--- src/rtl/sic_exec_alu_q.sv ---
// -----------------------------------------------------------------------------
// sic_exec_alu_q : SIC ALU execution sub-unit with an in-order issue queue.
//
// Purpose
//   Buffers up to DEPTH issued packets in a circular in-order queue. Only the
//   head entry is evaluated. It waits for register operands and ECR resolution,
//   arbitrates for the shared ALU through a request/grant lock, then commits
//   (GPR write and/or ECR slot resolution) or aborts on an ECR mispredict.
//
// Configuration
//   SIC_ALU_LOCK_HOLD_EN : when defined, the ALU lock is kept across
//   back-to-back commits. A release is issued only when the queue drains or
//   the next head aborts. When undefined, every commit is followed by a
//   release pulse and every packet re-arbitrates.
//
// Ports
//   clk, rst_n          clock, asynchronous active-low reset
//   pkt_*               issue interface (valid/ready handshake plus payload)
//   rs_*/rt_*           head operand status and data from the register file
//   rd_commit/rd_wdata  GPR write strobe and data
//   head_issue_id/head_valid  head identification for the RF lookup
//   ecr_rd_*            ECR read port (head dependency lookup)
//   ecr_w*              ECR write port (branch resolution)
//   alu_req/alu_req_id/alu_grant/alu_release  shared ALU lock protocol
//   alu_op/alu_a/alu_b/alu_c/alu_zero         shared ALU datapath
// -----------------------------------------------------------------------------
module sic_exec_alu_q #(
    parameter  int DEPTH    = 2,
    parameter  int ID_WIDTH = 8,
    parameter  int NUM_ECR  = 2,
    localparam int ECR_W    = (NUM_ECR > 1) ? $clog2(NUM_ECR) : 1
) (
    input  logic                clk,
    input  logic                rst_n,

    input  logic                pkt_valid,
    output logic                pkt_ready,
    input  logic [ID_WIDTH-1:0] pkt_issue_id,
    input  logic [3:0]          pkt_alu_op,
    input  logic                pkt_read_rs,
    input  logic                pkt_read_rt,
    input  logic                pkt_b_is_imm,
    input  logic [31:0]         pkt_imm,
    input  logic                pkt_write_gpr,
    input  logic                pkt_write_ecr,
    input  logic                pkt_pred_taken,
    input  logic                pkt_dep_ecr_v,
    input  logic [ECR_W-1:0]    pkt_dep_ecr_id,
    input  logic [ECR_W-1:0]    pkt_set_ecr_id,

    input  logic                rs_valid,
    input  logic                rt_valid,
    input  logic [31:0]         rs_data,
    input  logic [31:0]         rt_data,

    output logic                rd_commit,
    output logic [31:0]         rd_wdata,
    output logic [ID_WIDTH-1:0] head_issue_id,
    output logic                head_valid,

    output logic [ECR_W-1:0]    ecr_rd_addr,
    output logic                ecr_rd_en,
    input  logic [1:0]          ecr_rd_data,
    output logic                ecr_wen,
    output logic [ECR_W-1:0]    ecr_waddr,
    output logic [1:0]          ecr_wdata,

    output logic                alu_req,
    output logic [ID_WIDTH-1:0] alu_req_id,
    input  logic                alu_grant,
    output logic                alu_release,
    output logic [3:0]          alu_op,
    output logic [31:0]         alu_a,
    output logic [31:0]         alu_b,
    input  logic [31:0]         alu_c,
    input  logic                alu_zero
);

    localparam int PTR_W = (DEPTH > 1) ? $clog2(DEPTH) : 1;
    localparam int CNT_W = $clog2(DEPTH + 1);

    localparam logic [1:0] ECR_CORRECT    = 2'b01;
    localparam logic [1:0] ECR_MISPREDICT = 2'b10;

    typedef struct packed {
        logic [ID_WIDTH-1:0] id;
        logic [3:0]          op;
        logic                read_rs;
        logic                read_rt;
        logic                b_is_imm;
        logic [31:0]         imm;
        logic                write_gpr;
        logic                write_ecr;
        logic                pred_taken;
        logic                dep_ecr_v;
        logic [ECR_W-1:0]    dep_ecr_id;
        logic [ECR_W-1:0]    set_ecr_id;
    } entry_t;

    entry_t             mem [DEPTH];
    entry_t             pkt_entry;
    entry_t             hd;
    logic [PTR_W-1:0]   rd_ptr;
    logic [PTR_W-1:0]   wr_ptr;
    logic [CNT_W-1:0]   count;
    logic               lock_held;

    logic               push;
    logic               pop;
    logic               rf_ok;
    logic               ecr_ok;
    logic               abort;
    logic               commit;
    logic               next_head;
    logic               release_now;

    // Pointers wrap explicitly so DEPTH need not be a power of two.
    function automatic logic [PTR_W-1:0] ptr_inc(input logic [PTR_W-1:0] p);
        if (p == PTR_W'(DEPTH - 1))
            return '0;
        else
            return p + 1'b1;
    endfunction

    assign pkt_entry = '{
        id:         pkt_issue_id,
        op:         pkt_alu_op,
        read_rs:    pkt_read_rs,
        read_rt:    pkt_read_rt,
        b_is_imm:   pkt_b_is_imm,
        imm:        pkt_imm,
        write_gpr:  pkt_write_gpr,
        write_ecr:  pkt_write_ecr,
        pred_taken: pkt_pred_taken,
        dep_ecr_v:  pkt_dep_ecr_v,
        dep_ecr_id: pkt_dep_ecr_id,
        set_ecr_id: pkt_set_ecr_id
    };

    // Ready is derived from registered occupancy only: a full queue refuses
    // a push even when the head pops in the same cycle.
    assign pkt_ready  = (count < CNT_W'(DEPTH));
    assign push       = pkt_valid && pkt_ready;
    assign head_valid = (count != '0);
    assign hd         = mem[rd_ptr];

    // Head evaluation. Encoding 11 on the ECR read port counts as pending.
    always_comb begin
        rf_ok  = (!hd.read_rs || rs_valid) && (!hd.read_rt || rt_valid);
        ecr_ok = !hd.dep_ecr_v || (ecr_rd_data == ECR_CORRECT);
        abort  = head_valid && hd.dep_ecr_v && (ecr_rd_data == ECR_MISPREDICT);
        commit = head_valid && rf_ok && ecr_ok && alu_grant && !abort;
        pop    = commit || abort;
    end

    // Another entry is head next cycle if one is already queued behind the
    // current head, or one is being pushed behind a lone head.
    assign next_head = (count > CNT_W'(1)) || ((count == CNT_W'(1)) && push);

    always_comb begin
`ifdef SIC_ALU_LOCK_HOLD_EN
        release_now = (commit && !next_head) || (abort && lock_held);
`else
        release_now = commit || (abort && lock_held);
`endif
    end

    // Everything head-related reads as zero while the queue is empty.
    assign alu_req       = head_valid && !abort && !alu_release;
    assign alu_req_id    = head_valid ? hd.id : '0;
    assign head_issue_id = head_valid ? hd.id : '0;
    assign alu_op        = head_valid ? hd.op : '0;
    assign alu_a         = head_valid ? rs_data : '0;
    assign alu_b         = !head_valid ? '0 : (hd.b_is_imm ? hd.imm : rt_data);

    assign ecr_rd_en     = head_valid && hd.dep_ecr_v;
    assign ecr_rd_addr   = head_valid ? hd.dep_ecr_id : '0;

    assign rd_commit     = commit && hd.write_gpr;
    assign rd_wdata      = head_valid ? alu_c : '0;

    assign ecr_wen       = commit && hd.write_ecr;
    assign ecr_waddr     = head_valid ? hd.set_ecr_id : '0;
    assign ecr_wdata     = !head_valid ? 2'b00
                         : ((alu_zero == hd.pred_taken) ? ECR_CORRECT : ECR_MISPREDICT);

    // Control state: pointers, occupancy, lock tracking and the release pulse.
    always_ff @(posedge clk or negedge rst_n) begin
        if (!rst_n) begin
            rd_ptr      <= '0;
            wr_ptr      <= '0;
            count       <= '0;
            lock_held   <= 1'b0;
            alu_release <= 1'b0;
        end else begin
            if (push)
                wr_ptr <= ptr_inc(wr_ptr);
            if (pop)
                rd_ptr <= ptr_inc(rd_ptr);
            case ({push, pop})
                2'b10:   count <= count + 1'b1;
                2'b01:   count <= count - 1'b1;
                default: count <= count;
            endcase
            alu_release <= release_now;
            if (release_now)
                lock_held <= 1'b0;
            else if (alu_req && alu_grant)
                lock_held <= 1'b1;
        end
    end

    // Payload storage carries no reset; occupancy alone decides validity.
    always_ff @(posedge clk) begin
        if (push)
            mem[wr_ptr] <= pkt_entry;
    end

endmodule

--- config.mk ---
export PLATFORM = ihp-sg13g2
export DESIGN_NAME = sic_exec_alu_q
export DESIGN_NICKNAME = d
export VERILOG_FILES = /design/src/rtl/sic_exec_alu_q.sv
export SDC_FILE = /design/constraint.sdc
export NUM_CORES = 1
export LEC_CHECK = 0
export CORE_MARGIN = 20
export CORE_UTILIZATION = 55
export DETAILED_ROUTE_END_ITERATION = 16
export DONT_BUFFER_PORTS = 1
export PLACE_DENSITY = 0.76
export SLEW_MARGIN = 20
export SYNTH_ARGS = -nofsm -noshare
export SYNTH_HDL_FRONTEND = slang
export SYNTH_SLANG_ARGS = --single-unit
export TNS_END_PERCENT = 100
--- constraint.sdc ---
create_clock -name clk -period 1.3 [get_ports clk]
set_input_delay 0.195 -clock clk [delete_from_list [all_inputs] [get_ports clk]]
set_output_delay 0.195 -clock clk [all_outputs]
set_load 0.02 [all_outputs]
==> run summary, run 1 <==
First-pass GRT wire length - 36400 um
# clock sinks - 112
Vias in the first global route - 4592
Pin count of the biggest net entering global routing - 17
ANT nets after route - 0
Hold WC Path Type - primary input to flop
Die width - 180 um
Final core utilization - 81.3%
Row Count - 36
Ports - 285
Internal power - 14400 uW
Reg area - 5490 um2
Dpl ws - -0.0332 ns
Metal4 wire len - 1350 um
Leakage - 0.406 uW
Clk buf depth - 2
Unrepaired setup endpoints after global routing - true
Clk slew on worst S/H paths - 0.03 ns
FF+latch count, synth - 112
Setup ws final - -0.150 ns
Post-Place Cells - 722
Multi-input combinational cell area - 5300 um2
Die area - 32200 um2
Share of layout cells above drive strength 1 - 37.6%
Initial Utilization - 56.5%
Crit path largest cell delay - 0.21 ns
Clock share of power - 13.6%
TritonCTS clock tree - built
Final Power - 20500 uW
Final Skew - 0.00340 ns
Routability cong. - 0.578
TritonCTS Buffers - 17
Outcome - finished with violations
Fmax - 0.690 GHz
Initial drt markers - 325
Area grow syn2layout - 43.9%
DIE HEIGHT - 180 um
Max-fanout violation count - 1
Avg WL per Cell - 36.3 um
Synth warn - 1
GR Overflow Total - 0
Fin crit share - 112%
Max cap viols - 0
Final worst path period need - 1.45 ns
Net load switching power - 6100 uW
Slowest-stage cell, CP - dfrbpq_2
Post-synth top flop - dfrbpq_1
Vias - 4778
HPWL Detailed - 20200 um
Clock Tree Root - buf_8
Final Setup Violations - 56
CP top delay family - buffers and inverters
Seq/Total Area, Yosys - 51.2%
Reg power frac - 37.4%
Final Slew Violations - 0
Required @ worst endpoint - 1.11 ns
Distinct cells, synth - 27
Combinational share of power - 49.0%
Crit path DAT - 1.26 ns
Initial antenna violation count - 0
Routed Metal2 length - 15800 um
Commonest cells after routing, fill and taps aside - mux2_1 (141), dfrbpq_1 (109), tiehi (106)
Worst relative slew slack - 89.5%
Slew @ Worst Pin - 0.263 ns
Antenna cells - 0
CTS H-tree depth - 4
Critical-path cell list - buf_8 > nor2b_2 > a21o_2 > buf_8 > buf_8 > nor2_1 > nor3_2 > buf_2
Hold Vio Cnt, Final - 0
Final net count - 955
Port bufs - 0
DR pass1 iterations - 4
Power Density - 1330 nW/um2
Final wirelength - 28900 um
GRT Overall Usage - 10.3%
WHS - 0.0250 ns
Layout Cells excl Fill - 795
Area of the core - 18900 um2
WL Metal3 - 11700 um
CP max FO - 5
Crit path buf inv count - 4
Post-Synthesis Cell Area - 10700 um2
Violated checks - fanout limit, setup timing
Commonest non-fill, non-tap cell in the layout - mux2_1
Switching part of the total power - 29.7%
CP startpoint kind - flop
Tap Count - 0
Mapped Cells - 548
Crit end category - primary output
Via density - 6.01
Clock Latency Late Sink - 0.30 ns
CP Class - flop to primary output
Top cell by count, worst path - buf_8
Syn Area/Cell - 19.5 um2
VDD IR max - 42.2 mV
Post-route DRC - 0
Fillers - 572
-- Yosys cell counts, drive strengths merged (4+ instances only) --
cell type / count / area share (%)
dfrbpq: 112 / 51
xnor2: 5 / 0.68
nand2: 19 / 1.3
nor2b: 6 / 0.51
nor3: 32 / 2.7
inv: 4 / 0.20
nor2: 70 / 4.8
mux2: 142 / 24
nand2b: 15 / 1.3
a21oi: 20 / 1.8
and2: 67 / 5.7
buf: 47 / 4.7
-- state kept, by name, indices dropped and copies added, names as in the netlist --
| register | cells |
|---|---|
| count | 2 |
| wr_ptr | 1 |
| rd_ptr | 1 |
| mem | 106 |
| alu_release | 1 |
| lock_held | 1 |
-- stage by stage --
stage               area (um2)  setup TNS, ns
floorplan                11500              0
global placement         12300              0
detailed placement       12300         -0.220
CTS                      14300          -8.92
global route             15400          -8.50
finish                   15400          -3.55
-- worst paths after layout --
path / startpoint / to / slack [ns] / depth (start not counted)
min in group asynchronous: rst_n / count[1] / 0.51 / 1
max in group asynchronous: rst_n / rd_ptr / 0.77 / 1
min: pkt_imm[22] / mem[0][28] / 0.02 / 1
max reg2reg: count[0] / count[0] / 0.07 / 11
max: rd_ptr / alu_b[18] / -0.15 / 8
min reg2reg: mem[1][37] / mem[1][37] / 0.32 / 1
-- worst register-to-register path: cells and delay by family, from the launching register on --
kind / cells / stage delay [ns]
buf+inv: 7 / 0.53
xor+xnor: 1 / 0.11
simple gates: 2 / 0.18
compound gates: 1 / 0.10
flops: 1 / 0.19
-- final cells by class --
class / instances / share of cell area [%]
tie cells: 106 / 4.99
clock buffers: 17 / 4.87
inverters: 4 / 0.153
multi-input cells: 384 / 34.4
repair buffers: 172 / 19.9
flip-flops and latches: 112 / 35.7
-- metal layers --
metal | GRT usage, % | vias to the layer above | share of wire (%)
Metal1 | - | 2335 | -
Metal2 | 27.1 | 2267 | 55
Metal3 | 15.1 | 172 | 40
Metal4 | 0.327 | 4 | 4.7
Metal5 | 0.0557 | - | 0.038
-- power groups by stage --
stage	Combinational [uW]	Clock (uW)	Sequential, uW
final	10100	2790	7680
after global routing	10600	2930	7790
after CTS	8950	2820	7630
after detailed placement	7010	0	7670
after global placement	6880	0	7570
after floorplan	4860	0	7450
-- timing repair --
| item | 4_1_cts | 5_1_grt |
|---|---|---|
| cloned | 0 | 0 |
| setup endpoints to repair | 87 | 120 |
| setup buffers | 20 | 11 |
| gates resized for setup | 195 | 92 |
| pin swaps | 66 | 62 |
| hold buffers | 2 | 27 |
| endpoints found under the hold margin | 7 | 43 |
-- cells by family (layout without fill, tap and decap cells) --
group           Yosys count  count (layout)  synth area share (%)
compound gates           25              25                  2.42
xor+xnor                  5               5                 0.678
buf+inv                  51             193                  4.95
flops                   112             112                  51.2
mux                     142             142                  24.1
other cells               1             106                0.0678
simple gates            212             212                  16.6
(Power assumes the default switching activity.)
==> run 2: changes to the inputs <==
--- a/config.mk
+++ b/config.mk
@@ -9,7 +9,7 @@
 export CORE_UTILIZATION = 55
 export DETAILED_ROUTE_END_ITERATION = 16
 export DONT_BUFFER_PORTS = 1
-export PLACE_DENSITY = 0.76
+export PLACE_DENSITY_LB_ADDON = 0.3
 export SLEW_MARGIN = 20
 export SYNTH_ARGS = -nofsm -noshare
 export SYNTH_HDL_FRONTEND = slang
==> run 2 against run 1 <==
  * Critical path depth rose by 1
  * Core utilization fell by 4.1 points
  * Die area stayed put
  * The run still ends with fanout limit, setup timing unresolved
  * Clock power about the same
  * Via count down 4.3%
==> run summary, run 2 (synthesis results as in run 1) <==
GR Overflow Total - 0 (unchanged)
Setup ws final - -0.203 ns (-0.0534 ns)
Clk buf depth - 2 (unchanged)
Clock share of power - 14.1% (+0.5 points)
Hold path cells - 1 (unchanged)
Worst relative slew slack - 89.9% (+0.40 points)
HPWL Detailed - 20200 um (-0.30%)
Die area - 32200 um2 (unchanged)
Final Skew - 0.00267 ns (-0.000727 ns)
Final Power - 19700 uW (-4.2%)
Clock Tree Root - buf_8
Crit path largest cell delay - 0.19 ns (-0.02 ns)
Power Density - 1350 nW/um2 (+0.94%)
Layout Cells excl Fill - 777 (-2.3%)
CP max FO - 8 (+3)
Crit path DAT - 1.31 ns (+0.05 ns)
Clock Latency Late Sink - 0.29 ns (about the same)
Antenna cells - 0 (unchanged)
Max reg flops - 106 (unchanged)
Placed inst area - 12200 um2 (-0.15%)
Commonest non-fill, non-tap cell in the layout - mux2_1
Largest regs - mem (106), count (2)
Ports - 285 (unchanged)
Post-Place Cells - 729 (+0.97%)
Top reg by flops - mem
Hold Vio Cnt, Final - 0 (unchanged)
Metal4 wire len - 1090 um (-19%)
Top cell by count, worst path - buf_8
Area grow syn2layout - 36.6%
Routability cong. - 0.580 (+0.35%)
Final wirelength - 27100 um (-6.0%)
Switching part of the total power - 29.5% (-0.22 points)
Final Slew Violations - 0 (unchanged)
Hold WC Path Type - primary input to flop
Tap Count - 0 (unchanged)
Slew @ Worst Pin - 0.253 ns (-0.00993 ns)
TritonCTS clock tree - built
# clock sinks - 112 (unchanged)
Die width - 180 um (unchanged)
CTS H-tree depth - 4 (unchanged)
Critical-path cell list - buf_8 > nor2b_2 > buf_2 > a21oi_2 > buf_8 > buf_8 > nor2_2 > nor3_2 > buf_2
Final net count - 937 (-1.9%)
First-pass GRT wire length - 35700 um (-1.9%)
CP top delay family - buffers and inverters
Dpl ws - -0.504 ns (-0.471 ns)
Initial Utilization - 56.5% (unchanged)
Via density - 5.89 (-2.1%)
WL Metal3 - 11700 um (+0.35%)
Violated checks - fanout limit, setup timing
Slowest-stage cell, CP - dfrbpq_2
Crit path buf inv count - 5 (+1)
Vias in the first global route - 4641 (+1.1%)
Unrepaired setup endpoints after global routing - true
Pin count of the biggest net entering global routing - 17 (unchanged)
Port bufs - 0 (unchanged)
Final worst path period need - 1.50 ns (+0.0534 ns)
Post-route DRC - 0 (unchanged)
DIE HEIGHT - 180 um (unchanged)
Commonest cells after routing, fill and taps aside - mux2_1 (141), dfrbpq_1 (109), tiehi (106)
Max cap viols - 0 (unchanged)
Crit end category - primary output
VDD IR max - 10.4 mV (-75%)
CP startpoint kind - flop
ANT nets after route - 0 (unchanged)
GRT Overall Usage - 10.0% (-0.28 points)
Avg WL per Cell - 34.9 um (-3.8%)
Fmax - 0.665 GHz (-3.6%)
Combinational share of power - 47.2% (-1.8 points)
Worst path depth - 9 (+1)
Net load switching power - 5800 uW (-4.9%)
Share of layout cells above drive strength 1 - 35.9% (-1.7 points)
Clk slew on worst S/H paths - 0.03 ns (about the same)
Initial drt markers - 289 (-11%)
DR pass1 iterations - 4 (unchanged)
Vias - 4573 (-4.3%)
Reg power frac - 38.7% (+1.3 points)
TritonCTS Buffers - 17 (unchanged)
Row Count - 36 (unchanged)
Final Setup Violations - 80 (+43%)
Outcome - finished with violations
Leakage - 0.421 uW (+3.5%)
Max-fanout violation count - 1 (unchanged)
Fillers - 687 (+20%)
Area of the core - 18900 um2 (unchanged)
Internal power - 13900 uW (-3.9%)
Final Instance Area - 14600 um2 (-5.1%)
Routed Metal2 length - 14300 um (-9.5%)
FF-to-FF path depth - 8 (-3)
Fin crit share - 116% (+4.1 points)
CP Class - flop to primary output
Required @ worst endpoint - 1.11 ns (about the same)
Final core utilization - 77.2% (-4.1 points)
Initial antenna violation count - 0 (unchanged)
[run 2: path summary, 6_finish.rpt]
path	endpoint	from	slack [ns]
setup / recovery	alu_b[22]	rd_ptr	-0.20
hold / removal	mem[0][3]	pkt_pred_taken	0.03
setup reg to reg	count[1]	rd_ptr	0.10
hold reg to reg	wr_ptr	wr_ptr	0.30
max in group asynchronous	lock_held	rst_n	0.78
min in group asynchronous	rd_ptr	rst_n	0.50
[run 2: timing repair]
action,CTS,global route
gates resized for setup,95,155
setup endpoints to repair,111,130
pin swaps,32,61
hold buffers,1,0
endpoints found under the hold margin,6,0
setup buffers,16,22
gates cloned,0,0
[run 2: per-layer routing]
metal | GRT usage [%] | share of wire (%)
Metal2 | 25.3 | 53
Metal3 | 15.4 | 43
Metal4 | 0.540 | 4.0
Metal5 | 0.0445 | 0
[run 2: cell type report]
| class | instances | area (um2) | area share (%) |
|---|---|---|---|
| Sequential cell | 112 | 5490 | 37.6 |
| Multi-Input combinational cell | 384 | 5220 | 35.7 |
| Timing Repair Buffer | 154 | 2370 | 16.2 |
| Tie cell | 106 | 769 | 5.26 |
| Clock buffer | 17 | 749 | 5.12 |
| Inverter | 4 | 23.6 | 0.161 |
[run 2: metrics by stage]
stage	setup TNS, ns	hold WS (ns)
final	-9.22	0.0285
after global routing	-17.07	0.00266
after CTS	-12.66	0.00502
after detailed placement	-6.06	0.279
after global placement	-4.08	0.271
after floorplan	0	0.262
[run 2: power by group through the flow]
| stage | Combinational [uW] | Clock (uW) | Sequential [uW] |
|---|---|---|---|
| final | 9290 | 2770 | 7630 |
| after global routing | 9820 | 2920 | 7760 |
| after CTS | 7710 | 2810 | 7610 |
| after detailed placement | 7010 | 0 | 7660 |
| after global placement | 6890 | 0 | 7570 |
| after floorplan | 4860 | 0 | 7450 |
